==> src/rtl/multi_key_debounce.sv <==
// rtl/multi_key_debounce.sv - N-channel push-button debouncer with hysteresis, exclusive qualify and auto-repeat
//
// Ports:
//   sysclk     in   1     system clock, all logic on posedge
//   reset      in   1     asynchronous, active-high; clears all state
//   key_in     in   N_CH  raw button inputs (asynchronous, active-high)
//   key_level  out  N_CH  debounced key level
//   press      out  N_CH  1-cycle pulse on the edge key_level rises
//   released   out  N_CH  1-cycle pulse on the edge key_level falls
//   rpt        out  N_CH  1-cycle auto-repeat pulse while a key is held

module multi_key_debounce #(
   parameter int N_CH       = 3,
   parameter int TICK_BITS  = 21,
   parameter int DEPTH      = 3,
   parameter int EXCLUSIVE  = 1,
   parameter int RPT_DELAY  = 32,
   parameter int RPT_PERIOD = 8
) (
   input  logic            sysclk,
   input  logic            reset,
   input  logic [N_CH-1:0] key_in,
   output logic [N_CH-1:0] key_level,
   output logic [N_CH-1:0] press,
   output logic [N_CH-1:0] released,
   output logic [N_CH-1:0] rpt
);

   localparam int RCW = $clog2(RPT_DELAY + 1);
   localparam logic [RCW-1:0] RC_TOP = RCW'(RPT_DELAY);
   // After a repeat pulse the counter restarts RPT_PERIOD ticks short of the
   // top, so it never has to wrap through zero.
   localparam logic [RCW-1:0] RC_RELOAD =
      (RPT_PERIOD >= RPT_DELAY) ? '0 : RCW'(RPT_DELAY - RPT_PERIOD);

   logic [TICK_BITS-1:0] tick_cnt;
   logic                 tick;
   logic [N_CH-1:0]      sync_1;
   logic [N_CH-1:0]      sync_2;
   logic [N_CH-1:0]      qual;
   logic [DEPTH-1:0]     shift_reg  [N_CH];
   logic [DEPTH-1:0]     shift_next [N_CH];
   logic [N_CH-1:0]      all_ones;
   logic [N_CH-1:0]      all_zeros;
   logic [RCW-1:0]       rc     [N_CH];
   logic [RCW-1:0]       rc_inc [N_CH];

   // A key only counts as pressed when no other synced key is high, so
   // chords never produce a press on any of their keys.
   function automatic logic [N_CH-1:0] qualify(input logic [N_CH-1:0] s);
      logic [N_CH-1:0] others;
      logic [N_CH-1:0] q;
      q = s;
      if (EXCLUSIVE != 0) begin
         for (int i = 0; i < N_CH; i++) begin
            others    = s;
            others[i] = 1'b0;
            q[i]      = s[i] & ~(|others);
         end
      end
      return q;
   endfunction

   assign tick = &tick_cnt;
   assign qual = qualify(sync_2);

   always_comb begin
      for (int i = 0; i < N_CH; i++) begin
         shift_next[i] = {shift_reg[i][DEPTH-2:0], qual[i]};
         all_ones[i]   = &shift_next[i];
         all_zeros[i]  = ~(|shift_next[i]);
         rc_inc[i]     = rc[i] + 1'b1;
      end
   end

   always_ff @(posedge sysclk or posedge reset) begin
      if (reset) begin
         tick_cnt <= '0;
         sync_1   <= '0;
         sync_2   <= '0;
      end else begin
         tick_cnt <= tick_cnt + 1'b1;
         sync_1   <= key_in;
         sync_2   <= sync_1;
      end
   end

   // Level only moves on a fully uniform history; a mixed history holds the
   // current level, which is what gives the filter its hysteresis.
   always_ff @(posedge sysclk or posedge reset) begin
      if (reset) begin
         key_level <= '0;
         press     <= '0;
         released  <= '0;
         rpt       <= '0;
         for (int i = 0; i < N_CH; i++) begin
            shift_reg[i] <= '0;
            rc[i]        <= '0;
         end
      end else begin
         press    <= '0;
         released <= '0;
         rpt      <= '0;
         if (tick) begin
            for (int i = 0; i < N_CH; i++) begin
               shift_reg[i] <= shift_next[i];
               if (!key_level[i] && all_ones[i]) begin
                  key_level[i] <= 1'b1;
                  press[i]     <= 1'b1;
                  rc[i]        <= '0;
               end else if (key_level[i] && all_zeros[i]) begin
                  key_level[i] <= 1'b0;
                  released[i]  <= 1'b1;
                  rc[i]        <= '0;
               end else if (key_level[i] && (RPT_PERIOD != 0)) begin
                  if (rc_inc[i] == RC_TOP) begin
                     rpt[i] <= 1'b1;
                     rc[i]  <= RC_RELOAD;
                  end else begin
                     rc[i] <= rc_inc[i];
                  end
               end else begin
                  rc[i] <= '0;
               end
            end
         end
      end
   end

endmodule

==> config.mk <==
export PLATFORM = asap7
export DESIGN_NAME = multi_key_debounce
export DESIGN_NICKNAME = d
export VERILOG_FILES = /design/src/rtl/multi_key_debounce.sv
export SDC_FILE = /design/constraint.sdc
export NUM_CORES = 1
export LEC_CHECK = 0
export BUFFER_PORTS_ARGS = -buffer_cell BUFx3_ASAP7_75t_R
export CAP_MARGIN = 20
export CORE_ASPECT_RATIO = 1.75
export CORE_UTILIZATION = 55
export CORNER = WC
export DETAILED_ROUTE_END_ITERATION = 12
export PLACE_DENSITY_LB_ADDON = 0.2
export REMOVE_ABC_BUFFERS = 1
export SETUP_SLACK_MARGIN = 30.0
export SLEW_MARGIN = 5
export SYNTH_ARGS = -nofsm -noshare
export SYNTH_HDL_FRONTEND = slang
export SYNTH_SLANG_ARGS = --single-unit
==> constraint.sdc <==
# times in ps, capacitances in fF
create_clock -name sysclk -period 785 [get_ports sysclk]
set_input_delay 0 -clock sysclk [delete_from_list [all_inputs] [get_ports sysclk]]
set_output_delay 0 -clock sysclk [all_outputs]
set_load 0.5 [all_outputs]
==> impl_metrics.sql, run 1 <==
INSERT INTO impl_metrics (metric_group, metric, value, unit) VALUES
('worst_setup_path', 'worstRegToRegCells', '5', ''),
('layout', 'n_antenna_cell', '0', ''),
('floorplan', 'dieWidth', '8.56', 'microns'),
('clocking', 'ctsRootBufferMaster', 'BUFx4_ASAP7_75t_R', ''),
('yosys', 'ys_seq_elements', '63', ''),
('worst_setup_path', 'cpMostUsedCell', 'OR5x1_ASAP7_75t_R', ''),
('worst_setup_path', 'cell_breakdown_of_the_critical_path', 'OR5x1 -> OR3x1 -> OR3x2 -> OR5x1 -> INVx1', ''),
('worst_setup_path', 'timing.critical_path.arrival', '637', 'ps'),
('clocking', 'cts-resized-gates', '0', ''),
('timing', 'fin_skew', '5.32', 'ps'),
('power_and_ir_drop', 'leakage_dissipation', '501', 'nW'),
('yosys', 'synth_flop_cell', 'DFFASRHQNx1_ASAP7_75t_R', ''),
('power_and_ir_drop', 'worst_ir_drop_vdd', '0.708', 'mV'),
('hold_path', 'min_path_type', 'in2async', ''),
('flow_run', 'max_cap_viol_count', '0', ''),
('yosys', 'average_cell_area_after_synthesis', '0.165', 'sq um'),
('placement', 'pre_cts_ws', '212', 'ps'),
('floorplan', 'initial_utilization', '0.563', ''),
('clocking', 'cts_htree_levels', '3', ''),
('timing', 'achievable-frequency', '1730', 'MHz'),
('layout', 'syn2layout_area_growth', '21.3', '%'),
('timing', 'maxSlewHeadroom', '0.275', ''),
('yosys', 'ys_async_sr_fraction', '1.00', ''),
('run_status', 'outcome', 'finished clean', ''),
('placement', 'place_hpwl', '416', 'microns'),
('detailed_routing', 'via_per_inst', '5.81', ''),
('floorplan', 'fp-row-count', '42', ''),
('floorplan', 'die-area', '115', 'sq um'),
('clocking', 'numClockSinks', '63', ''),
('detailed_routing', 'route.detailed.wl_per_inst', '1.35', 'microns'),
('yosys', 'postSynthCellCount', '251', ''),
('global_routing', 'grt_start_max_net_pins', '41', ''),
('worst_setup_path', 'timing.reg2reg.setup_slack', '208', 'ps'),
('global_routing', 'global_route_wire_length_before_repair', '1.04', 'mm'),
('worst_setup_path', 'critical-path-max-stage-delay', '138', 'ps'),
('timing', 'maxSlewViolCount', '0', ''),
('yosys', 'synth-seq-area-share', '0.577', ''),
('detailed_routing', 'drc_marker_count_from_the_first_detailed_route_iteration', '35', ''),
('detailed_routing', 'drc_violations', '0', ''),
('worst_setup_path', 'worstPathRequired', '845', 'ps'),
('floorplan', 'top_level_ports', '17', ''),
('worst_setup_path', 'crit_path_launch_type', 'flip-flop', ''),
('yosys', 'post_synth_instance_area', '41.4', 'sq um'),
('clocking', 'tritoncts.num_buffers', '9', ''),
('yosys', 'synth_cell_types', '27', ''),
('timing', 'final_period_minus_worst_setup_slack', '577', 'ps'),
('layout', 'layout.filler_cells', '367', ''),
('detailed_routing', 'detail_route.wirelength', '594', 'microns'),
('clocking', 'largest_buffer_count_on_any_clock_path', '2', ''),
('placement', 'buffer_ports.inserted', '16', ''),
('power_and_ir_drop', 'overall_power_of_the_completed_layout', '0.0986', 'mW'),
('layout', 'multi_input_area', '15.4', 'sq um'),
('timing', 'min_period_over_period', '0.736', ''),
('global_routing', 'globalRouteTotalUtil', '0.0700', ''),
('timing', 'grt_setup_unrepaired', 'false', ''),
('worst_setup_path', 'critical_path_peak_fanout', '34', ''),
('clocking', 'cts_setup_buffers', '0', ''),
('power_and_ir_drop', 'power-per-cell-area', '1960', 'mW/mm^2'),
('layout', 'postLayoutCoreUtil', '0.683', ''),
('floorplan', 'floorplan.die.height', '13.5', 'microns'),
('timing', 'tightest_slew', '232', 'ps'),
('global_routing', 'grt_overflow', '0', ''),
('clocking', 'worstSkewPairLatency', '88', 'ps'),
('timing', 'timing.final.hold_violations', '0', ''),
('clocking', 'cts_tree', 'done', ''),
('global_routing', 'first_global_vias', '2448', ''),
('worst_setup_path', 'crit_slowest_cell', 'OR3x2_ASAP7_75t_R', ''),
('worst_setup_path', 'critical_path_type', 'reg2reg', ''),
('clocking', 'cts.clk_slew.worst_paths', '28', 'ps'),
('detailed_routing', 'drt_pre_antenna_iters', '3', ''),
('yosys', 'ys_warn_count', '1', '');
placed cells by master (no fill, tap or decap), types with 3 or more instances in the layout:
cell,n
AND3x1_ASAP7_75t_R,5
OR5x1_ASAP7_75t_R,5
XOR2x2_ASAP7_75t_R,13
AO21x1_ASAP7_75t_R,14
NOR2x1_ASAP7_75t_R,8
AOI21x1_ASAP7_75t_R,18
OR3x1_ASAP7_75t_R,15
BUFx2_ASAP7_75t_R,22
BUFx3_ASAP7_75t_R,16
AND4x1_ASAP7_75t_R,9
OR2x2_ASAP7_75t_R,9
OAI21x1_ASAP7_75t_R,11
OR4x1_ASAP7_75t_R,7
AND2x2_ASAP7_75t_R,13
BUFx4_ASAP7_75t_R,9
DFFASRHQNx1_ASAP7_75t_R,63
NAND2x1_ASAP7_75t_R,3
INVx1_ASAP7_75t_R,34
OA21x2_ASAP7_75t_R,6
TIEHIx1_ASAP7_75t_R,63
worst max-delay path: cells and delay by family (launching register included):
family                 cells  cell delay [ps]
buffers and inverters      1               16
DFF                        1              119
and+or+nand+nor            4              407
cell families (layout without fill, tap and decap cells):
| kind of cell | count (synthesis) | count (layout) | synth area share |
|---|---|---|---|
| buffers and inverters | 41 | 83 | 0.0490 |
| AOI/OAI and AO/OA | 56 | 56 | 0.148 |
| other | 1 | 63 | 0.00106 |
| and+or+nand+nor | 77 | 77 | 0.175 |
| xor gates and xnor gates | 13 | 13 | 0.0504 |
| DFF | 63 | 63 | 0.577 |
cell usage after synthesis, drive strengths merged (2+ instances only):
cell type	n	area [sq um]
DFFASRHQN	63	23.9
INV	35	1.53
AOI21	18	2.10
OR3	16	1.41
AO21	14	1.22
AND2	13	1.14
XOR2	13	2.08
OAI21	11	1.28
AND4	9	0.919
OR2	9	0.787
NOR2	8	0.700
OR4	7	0.714
BUF	6	0.496
OA21	6	0.612
AND3	5	0.437
OR5	5	0.583
NAND2	3	0.262
AO221	2	0.292
AO22	2	0.262
OA211	2	0.233
cell type report:
type                            instances  area share
Tap cell                               84      0.0488
Clock buffer                           16      0.0311
Sequential cell                        63       0.476
Inverter                               35      0.0311
Multi-Input combinational cell        146       0.307
Timing Repair Buffer                   32      0.0511
Tie cell                               63      0.0549
per-stage QoR:
step / hold WS [ps] / area [sq um] / std cells
after floorplan: -18.9 / 43.6 / 307
after global placement: 4.57 / 47.6 / 409
after detailed placement: 4.73 / 47.6 / 409
after CTS: 2.43 / 50.2 / 439
after global routing: 3.15 / 50.2 / 439
final: 4.70 / 50.2 / 439
worst max path at each step:
stage,from,end,slack [ps],depth (start not counted)
finish,tick_cnt[0],press[0],208,5
global route,tick_cnt[0],released[2],192,5
detailed placement,tick_cnt[0],press[2],212,5
global placement,tick_cnt[0],press[0],219,5
floorplan,tick_cnt[0],press[0],245,5
CTS,tick_cnt[0],press[1],210,5
layer usage:
metal	global-route usage	part of all wire	up-vias	wire length, microns
M1	-	-	987	-
M2	0.127	0.33	1443	194
M3	0.156	0.58	100	343
M4	0.0247	0.054	21	32
M5	0.0338	0.039	0	23
M6	0	0	0	0
M7	0	0	-	0
repair_timing:
item / CTS / global route
endpoints found under the setup margin: 0 / 0
endpoints found under the hold margin: 42 / 0
hold buffers: 14 / 0
sequential cells by signal (all words and copies together) (netlist names):
| signal | count |
|---|---|
| tick_cnt | 21 |
| press | 3 |
| shift_next | 6 |
| sync_1 | 3 |
| rpt | 3 |
| rc | 18 |
| released | 3 |
| sync_2 | 3 |
| key_level | 3 |
power by group:
part | internal [mW] | leakage [nW] | switching (mW) | total (mW)
sequential | 0.0433 | 121 | 0.000256 | 0.0437
combinational | 0.00134 | 355 | 0.00385 | 0.00554
clock | 0.0260 | 24.8 | 0.0234 | 0.0494
total | 0.0706 | 501 | 0.0275 | 0.0986
No activity file was read; power rests on OpenSTA's default activity.
==> inputs of run 2 (changes only) <==
Settings changed: ABC_AREA set to 1.
Clock period 785 ps to 460 ps, I/O delays scaled along.
==> run 2 against run 1 <==
  * Worst setup slack worse by 160 ps
  * First-iteration DRC count is 66% higher
  * Critical path depth is 1 higher
  * Maximum frequency is 40% higher
  * Sequential cell count stayed put
  * Clock power is 80% higher
  * Wire length is 9.4% higher
  * Final cell count is 17% higher
  * Non-clock buffer count is 5 higher
  * Die area is 11% higher
  * Core utilization is 1.8 points lower
  * Critical path type unchanged
  * Largest power group unchanged
==> impl_metrics.sql, run 2 <==
INSERT INTO impl_metrics (metric_group, metric, value, unit) VALUES
('run_status', 'outcome', 'finished clean', ''),
('floorplan', 'fp-row-count', '45', ''),
('layout', 'syn2layout_area_growth', '18.7', '%'),
('floorplan', 'dieWidth', '8.99', 'microns'),
('clocking', 'tritoncts.num_buffers', '9', ''),
('clocking', 'cts_htree_levels', '3', ''),
('clocking', 'cts.clk_slew.worst_paths', '28', 'ps'),
('timing', 'fin_skew', '6.43', 'ps'),
('yosys', 'synth_cell_types', '23', ''),
('floorplan', 'floorplan.die.height', '14.2', 'microns'),
('hold_path', 'min_path_type', 'in2reg', ''),
('detailed_routing', 'drc_marker_count_from_the_first_detailed_route_iteration', '58', ''),
('timing', 'grt_setup_unrepaired', 'false', ''),
('worst_setup_path', 'crit_path_start', 'tick_cnt[0]', ''),
('worst_setup_path', 'critical_path.reg2reg.startpoint', 'tick_cnt[0]', ''),
('detailed_routing', 'num_vias', '2726', ''),
('placement', 'pre_cts_ws', '46.3', 'ps'),
('layout', 'seqCellArea', '23.9', 'sq um'),
('layout', 'layout_cells_excl_fill', '514', ''),
('yosys', 'ys_seq_elements', '63', ''),
('yosys', 'yosys.area.top_type_share', '0.508', ''),
('worst_setup_path', 'timing.critical_path.arrival', '473', 'ps'),
('power_and_ir_drop', 'leakage_dissipation', '552', 'nW'),
('worst_setup_path', 'crit_family', 'simple AND/OR/NAND/NOR gates', ''),
('power_and_ir_drop', 'worst_ir_drop_vdd', '0.976', 'mV'),
('floorplan', 'die-area', '128', 'sq um'),
('detailed_routing', 'drt.antenna.violating_nets', '0', ''),
('placement', 'place_inst', '485', ''),
('detailed_routing', 'drc_violations', '0', ''),
('timing', 'timing.final.hold_violations', '0', ''),
('layout', 'design_area', '55.9', 'sq um'),
('global_routing', 'global_route_wire_length_before_repair', '1.16', 'mm'),
('timing', 'min_period_over_period', '0.896', ''),
('clocking', 'largest_buffer_count_on_any_clock_path', '2', ''),
('layout', 'layout.cells.most_common', 'INVx1_ASAP7_75t_R', ''),
('clocking', 'ctsRootBufferMaster', 'BUFx4_ASAP7_75t_R', ''),
('clocking', 'cts-resized-gates', '0', ''),
('global_routing', 'first_global_vias', '2748', ''),
('timing', 'timing.final.setup_violations', '0', ''),
('layout', 'max_reg_flops', '21', ''),
('floorplan', 'top_level_ports', '17', ''),
('flow_run', 'max_cap_viol_count', '0', ''),
('floorplan', 'fp.coreArea', '84.0', 'sq um'),
('yosys', 'synth-seq-area-share', '0.508', ''),
('yosys', 'postSynthCellCount', '317', ''),
('worst_setup_path', 'critical_path_peak_fanout', '21', ''),
('detailed_routing', 'drt_pre_antenna_iters', '3', ''),
('placement', 'area_of_placed_instances', '53.2', 'sq um'),
('layout', 'layout.filler_cells', '444', ''),
('placement', 'buffer_ports.inserted', '16', ''),
('yosys', 'synth_flop_cell', 'DFFASRHQNx1_ASAP7_75t_R', ''),
('worst_setup_path', 'timing.critical_path.to_type', 'flip-flop', ''),
('detailed_routing', 'detail_route.wirelength', '650', 'microns'),
('yosys', 'post_synth_instance_area', '47.1', 'sq um'),
('layout', 'design.final.nets', '426', ''),
('floorplan', 'initial_utilization', '0.560', ''),
('detailed_routing', 'via_per_inst', '5.30', ''),
('layout', 'most_frequent_cells_in_the_layout', 'INVx1_ASAP7_75t_R (65), DFFASRHQNx1_ASAP7_75t_R (63), TIEHIx1_ASAP7_75t_R (63), NAND2x1_ASAP7_75t_R (42), NOR2x1_ASAP7_75t_R (33)', ''),
('detailed_routing', 'route.detailed.wl_per_inst', '1.26', 'microns'),
('layout', 'layout-drive-gt1-share', '0.215', ''),
('timing', 'final_period_minus_worst_setup_slack', '412', 'ps'),
('timing', 'maxSlewViolCount', '0', ''),
('worst_setup_path', 'critical_path_type', 'reg2reg', ''),
('clocking', 'cts_tree', 'done', ''),
('worst_setup_path', 'cell_breakdown_of_the_critical_path', 'NOR2x2 -> NAND2x2 -> NOR3x2 -> NAND3x2 -> BUFx5 -> OA21x2', ''),
('global_routing', 'grt_start_max_net_pins', '58', ''),
('layout', 'largest-register', 'tick_cnt', ''),
('global_routing', 'globalRouteTotalUtil', '0.0731', ''),
('hold_path', 'timing.hold.worst.start', 'key_in[0]', ''),
('global_routing', 'grt_overflow', '0', ''),
('placement', 'finalWeightedCongestion', '0.561', ''),
('timing', 'achievable-frequency', '2430', 'MHz'),
('yosys', 'average_cell_area_after_synthesis', '0.148', 'sq um'),
('layout', 'multi_input_area', '19.1', 'sq um'),
('layout', 'n_antenna_cell', '0', ''),
('yosys', 'synth.most_common_cell', 'INVx1_ASAP7_75t_R', ''),
('yosys', 'ys_top_cells_by_count', 'INVx1_ASAP7_75t_R (66), DFFASRHQNx1_ASAP7_75t_R (63), NAND2x1_ASAP7_75t_R (42)', ''),
('timing', 'fin_ws', '47.8', 'ps'),
('worst_setup_path', 'crit_slowest_cell', 'DFFASRHQNx1_ASAP7_75t_R', ''),
('worst_setup_path', 'critical-path-max-stage-delay', '107', 'ps'),
('power_and_ir_drop', 'overall_power_of_the_completed_layout', '0.172', 'mW'),
('yosys', 'synth.largest_area_cell', 'DFFASRHQNx1_ASAP7_75t_R', ''),
('placement', 'place_hpwl', '487', 'microns'),
('power_and_ir_drop', 'power-per-cell-area', '3080', 'mW/mm^2'),
('clocking', 'worstSkewPairLatency', '90', 'ps'),
('worst_setup_path', 'crit_path_launch_type', 'flip-flop', ''),
('timing', 'maxSlewHeadroom', '0.200', ''),
('yosys', 'ys_async_sr_fraction', '1.00', ''),
('timing', 'tightest_slew', '256', 'ps'),
('yosys', 'ys_top_cells_by_area', 'DFFASRHQNx1_ASAP7_75t_R (51%), NAND2x1_ASAP7_75t_R (7.8%), OAI21x1_ASAP7_75t_R (7.7%)', ''),
('clocking', 'numClockSinks', '63', ''),
('worst_setup_path', 'worstPathRequired', '520', 'ps'),
('yosys', 'ys_warn_count', '1', ''),
('worst_setup_path', 'timing.critical_path.buf_inv', '1', '');
[run 2: path summary, 6_finish.rpt]
path	end	slack, ps	cells after the start
max	rc[17]	48	6
min	sync_1[0]	14	5
max reg2reg	rc[17]	48	6
min reg2reg	sync_2[1]	67	1
max in group asynchronous	tick_cnt[12]	301	5
min in group asynchronous	tick_cnt[5]	25	4
[run 2: cells by family after synthesis]
logic type / synth area share
XOR/XNOR: 0.0545
flip-flops: 0.508
AO/OA/AOI/OAI: 0.109
other: 0.000930
AND/OR/NAND/NOR: 0.242
buffers and inverters: 0.0861
[run 2: worst reg2reg max path: stages (launching register included)]
cell	delay, ps
DFFASRHQNx1_ASAP7_75t_R	107
NOR2x2_ASAP7_75t_R	39
NAND2x2_ASAP7_75t_R	44
NOR3x2_ASAP7_75t_R	44
NAND3x2_ASAP7_75t_R	31
BUFx5_ASAP7_75t_R	65
OA21x2_ASAP7_75t_R	54
[run 2: routing by layer]
layer / GRT usage / part of all wire / wire (microns)
M2: 0.130 / 0.33 / 212
M3: 0.165 / 0.59 / 382
M4: 0.0280 / 0.057 / 37
M5: 0.0305 / 0.028 / 18
M6: 0 / 0 / 0
M7: 0 / 0 / 0
[run 2: per-stage QoR]
step | setup TNS [ps] | hold WS [ps] | util
after CTS | 0 | 10.2 | 0.664
after global placement | 0 | 4.71 | 0.633
final | 0 | 13.9 | 0.665
after floorplan | -857 | -18.9 | -
after detailed placement | 0 | 4.85 | 0.633
after global routing | 0 | 6.84 | 0.665
[run 2: timing repair]
action,in CTS,in global routing
setup buffers,0,1
hold endpoints to repair,59,0
endpoints found under the setup margin,0,17
hold buffers,14,0
[run 2: area by class of cell]
type | count | share of cell area
Sequential cell | 63 | 0.427
Timing Repair Buffer | 37 | 0.0538
Tap cell | 90 | 0.0470
Clock buffer | 14 | 0.0290
Multi-Input combinational cell | 181 | 0.341
Inverter | 66 | 0.0522
Tie cell | 63 | 0.0493
[run 2: report_power, final]
group	internal [mW]	switching [mW]
Combinational	0.00210	0.00646
Clock	0.0491	0.0398
Sequential	0.0739	0.000318
==> inputs of run 3 (changes only) <==
Settings changed: CORE_UTILIZATION 55 to 45, RECOVER_POWER set to 25, SLEW_MARGIN 5 to not set.
==> run 3 against run 2 <==
  * The flow now finishes with violations (max-slew violations)
  * Largest power group unchanged
  * Worst hold slack gained 0.60 ps
  * Clock-buffer cell count increased by 1
  * Core utilization is 10 points lower
==> impl_metrics.sql, run 3 (synthesis gave the netlist of run 2 again) <==
INSERT INTO impl_metrics (metric_group, metric, value, unit) VALUES
('power_and_ir_drop', 'pwr-share-seq', '0.396', ''),
('power_and_ir_drop', 'power.clock.fraction', '0.557', ''),
('power_and_ir_drop', 'netSwitchingPower', '0.0500', 'mW'),
('timing', 'grt_setup_unrepaired', 'true', ''),
('detailed_routing', 'drc_marker_count_from_the_first_detailed_route_iteration', '46', ''),
('floorplan', 'fp.coreArea', '101', 'sq um'),
('power_and_ir_drop', 'share_comb_of_total_power', '0.047', ''),
('clocking', 'cts_htree_levels', '3', ''),
('detailed_routing', 'drt_pre_antenna_iters', '4', ''),
('global_routing', 'grt_start_max_net_pins', '46', ''),
('placement', 'place_hpwl', '495', 'microns'),
('placement', 'place_inst', '498', ''),
('clocking', 'tritoncts.num_buffers', '9', ''),
('detailed_routing', 'detail_route.wirelength', '673', 'microns'),
('power_and_ir_drop', 'leakage_dissipation', '578', 'nW'),
('global_routing', 'global_route_wire_length_before_repair', '1.18', 'mm'),
('placement', 'finalWeightedCongestion', '0.525', ''),
('timing', 'fin_ws', '39.4', 'ps'),
('flow_run', 'max_cap_viol_count', '0', ''),
('worst_setup_path', 'worstPathRequired', '521', 'ps'),
('floorplan', 'top_level_ports', '17', ''),
('timing', 'final_period_minus_worst_setup_slack', '421', 'ps'),
('worst_setup_path', 'critical_path_peak_fanout', '6', ''),
('timing', 'timing.final.hold_violations', '0', ''),
('power_and_ir_drop', 'power-per-cell-area', '3280', 'mW/mm^2'),
('detailed_routing', 'route.detailed.wl_per_inst', '1.27', 'microns'),
('layout', 'n_antenna_cell', '0', ''),
('placement', 'buffer_ports.inserted', '16', ''),
('timing', 'min_period_over_period', '0.914', ''),
('floorplan', 'fp-row-count', '49', ''),
('detailed_routing', 'via_per_inst', '5.17', ''),
('layout', 'most_frequent_cells_in_the_layout', 'INVx1_ASAP7_75t_R (66), DFFASRHQNx1_ASAP7_75t_R (63), TIEHIx1_ASAP7_75t_R (63), NAND2x1_ASAP7_75t_R (42), NOR2x1_ASAP7_75t_R (32)', ''),
('global_routing', 'first_global_vias', '2737', ''),
('clocking', 'worstSkewPairLatency', '89', 'ps'),
('floorplan', 'floorplan.die.height', '15.5', 'microns'),
('timing', 'fin_setup_tns', '0', 'ps'),
('power_and_ir_drop', 'worst_ir_drop_vdd', '0.942', 'mV'),
('run_status', 'violations', 'max-slew violations', ''),
('worst_setup_path', 'timing.critical_path.arrival', '481', 'ps'),
('clocking', 'cts.clk_slew.worst_paths', '31', 'ps'),
('layout', 'design_area', '57.2', 'sq um'),
('power_and_ir_drop', 'sw_frac_of_total', '0.267', ''),
('worst_setup_path', 'critical_path_type', 'reg2reg', ''),
('clocking', 'ctsRootBufferMaster', 'BUFx4_ASAP7_75t_R', ''),
('layout', 'layout.cells.most_common', 'INVx1_ASAP7_75t_R', ''),
('placement', 'pre_cts_ws', '34.3', 'ps'),
('layout', 'max_reg_flops', '21', ''),
('floorplan', 'die-area', '151', 'sq um'),
('clocking', 'numClockSinks', '63', ''),
('layout', 'layout-drive-gt1-share', '0.233', ''),
('power_and_ir_drop', 'p_int', '0.137', 'mW'),
('timing', 'timing.final.setup_violations', '0', ''),
('timing', 'maxSlewHeadroom', '-0.806', ''),
('clocking', 'largest_buffer_count_on_any_clock_path', '2', ''),
('timing', 'maxSlewViolCount', '46', ''),
('detailed_routing', 'drc_violations', '0', ''),
('hold_path', 'min_path_type', 'in2reg', ''),
('detailed_routing', 'drt.antenna.violating_nets', '0', ''),
('placement', 'area_of_placed_instances', '53.8', 'sq um'),
('global_routing', 'grt_overflow', '0', ''),
('timing', 'fin_skew', '5.90', 'ps'),
('timing', 'achievable-frequency', '2380', 'MHz'),
('floorplan', 'dieWidth', '9.73', 'microns'),
('run_status', 'outcome', 'finished, violations left', ''),
('clocking', 'cts_tree', 'done', ''),
('layout', 'syn2layout_area_growth', '21.5', '%'),
('detailed_routing', 'num_vias', '2748', ''),
('worst_setup_path', 'timing.critical_path.to_type', 'flip-flop', ''),
('layout', 'largest-register', 'tick_cnt', ''),
('layout', 'layout_cells_excl_fill', '532', ''),
('timing', 'tightest_slew', '578', 'ps'),
('floorplan', 'initial_utilization', '0.464', ''),
('global_routing', 'globalRouteTotalUtil', '0.0605', ''),
('worst_setup_path', 'crit_path_launch_type', 'flip-flop', ''),
('layout', 'design.final.nets', '434', '');
-- run 3: path summary, 6_finish.rpt --
kind | depth (start not counted) | start | to | slack, ps
max | 7 | tick_cnt[0] | tick_cnt[19] | 39
min in group asynchronous | 4 | reset | tick_cnt[19] | 124
min | 5 | key_in[2] | sync_1[2] | 14
max reg2reg | 7 | tick_cnt[0] | tick_cnt[19] | 39
min reg2reg | 1 | sync_1[1] | sync_2[1] | 68
max in group asynchronous | 5 | reset | rc[8] | 94
-- run 3: repair_timing --
action / 4_1_cts / 5_1_grt
setup buffers: 0 / 4
hold buffers: 14 / 0
endpoints found under the hold margin: 47 / 0
endpoints found under the setup margin: 0 / 26
resized for setup: 0 / 4
-- run 3: metrics by stage --
stage	utilization	hold slack, ps	power [mW]
floorplan	-	-18.9	0.0822
global placement	0.530	4.74	0.0837
detailed placement	0.530	4.74	0.0837
CTS	0.560	8.39	0.189
global route	0.564	8.15	0.194
finish	0.564	14.5	0.187
-- run 3: routing by layer --
layer / share of wire / track usage / up-vias / routed length, microns
M3: 0.57 / 0.134 / 70 / 382
M1: - / - / 1119 / -
M4: 0.040 / 0.0183 / 19 / 27
M5: 0.030 / 0.0266 / 0 / 20
M6: 0 / 0 / 0 / 0
M7: 0 / 0 / - / 0
M2: 0.36 / 0.115 / 1540 / 242
-- run 3: power groups by stage --
stage	sequential (mW)	clock [mW]	combinational (mW)
after floorplan	0.0763	0	0.00584
after CTS	0.0742	0.106	0.00896
final	0.0743	0.104	0.00882
after detailed placement	0.0763	0	0.00739
after global placement	0.0763	0	0.00736
after global routing	0.0742	0.111	0.00966
-- run 3: worst max-delay path, stage by stage (launching register included) --
cell and delay, ps:
DFFASRHQNx1_ASAP7_75t_R 107, NOR2x2_ASAP7_75t_R 38, NAND2x2_ASAP7_75t_R 33, BUFx2_ASAP7_75t_R 44
NOR2x1_ASAP7_75t_R 45, NAND3x1_ASAP7_75t_R 52, NOR2x1_ASAP7_75t_R 27, XNOR2x2_ASAP7_75t_R 45
-- run 3: final cells by class --
| type | count | area, sq um |
|---|---|---|
| tie | 63 | 2.76 |
| timing repair buffer | 45 | 3.66 |
| clock buffer | 15 | 1.92 |
| inverter | 66 | 2.89 |
| tap | 98 | 2.86 |
| clock inverter | 1 | 0.0729 |
| sequential | 63 | 23.9 |
| fill | 554 | 44.3 |
| multi-input combinational | 181 | 19.1 |
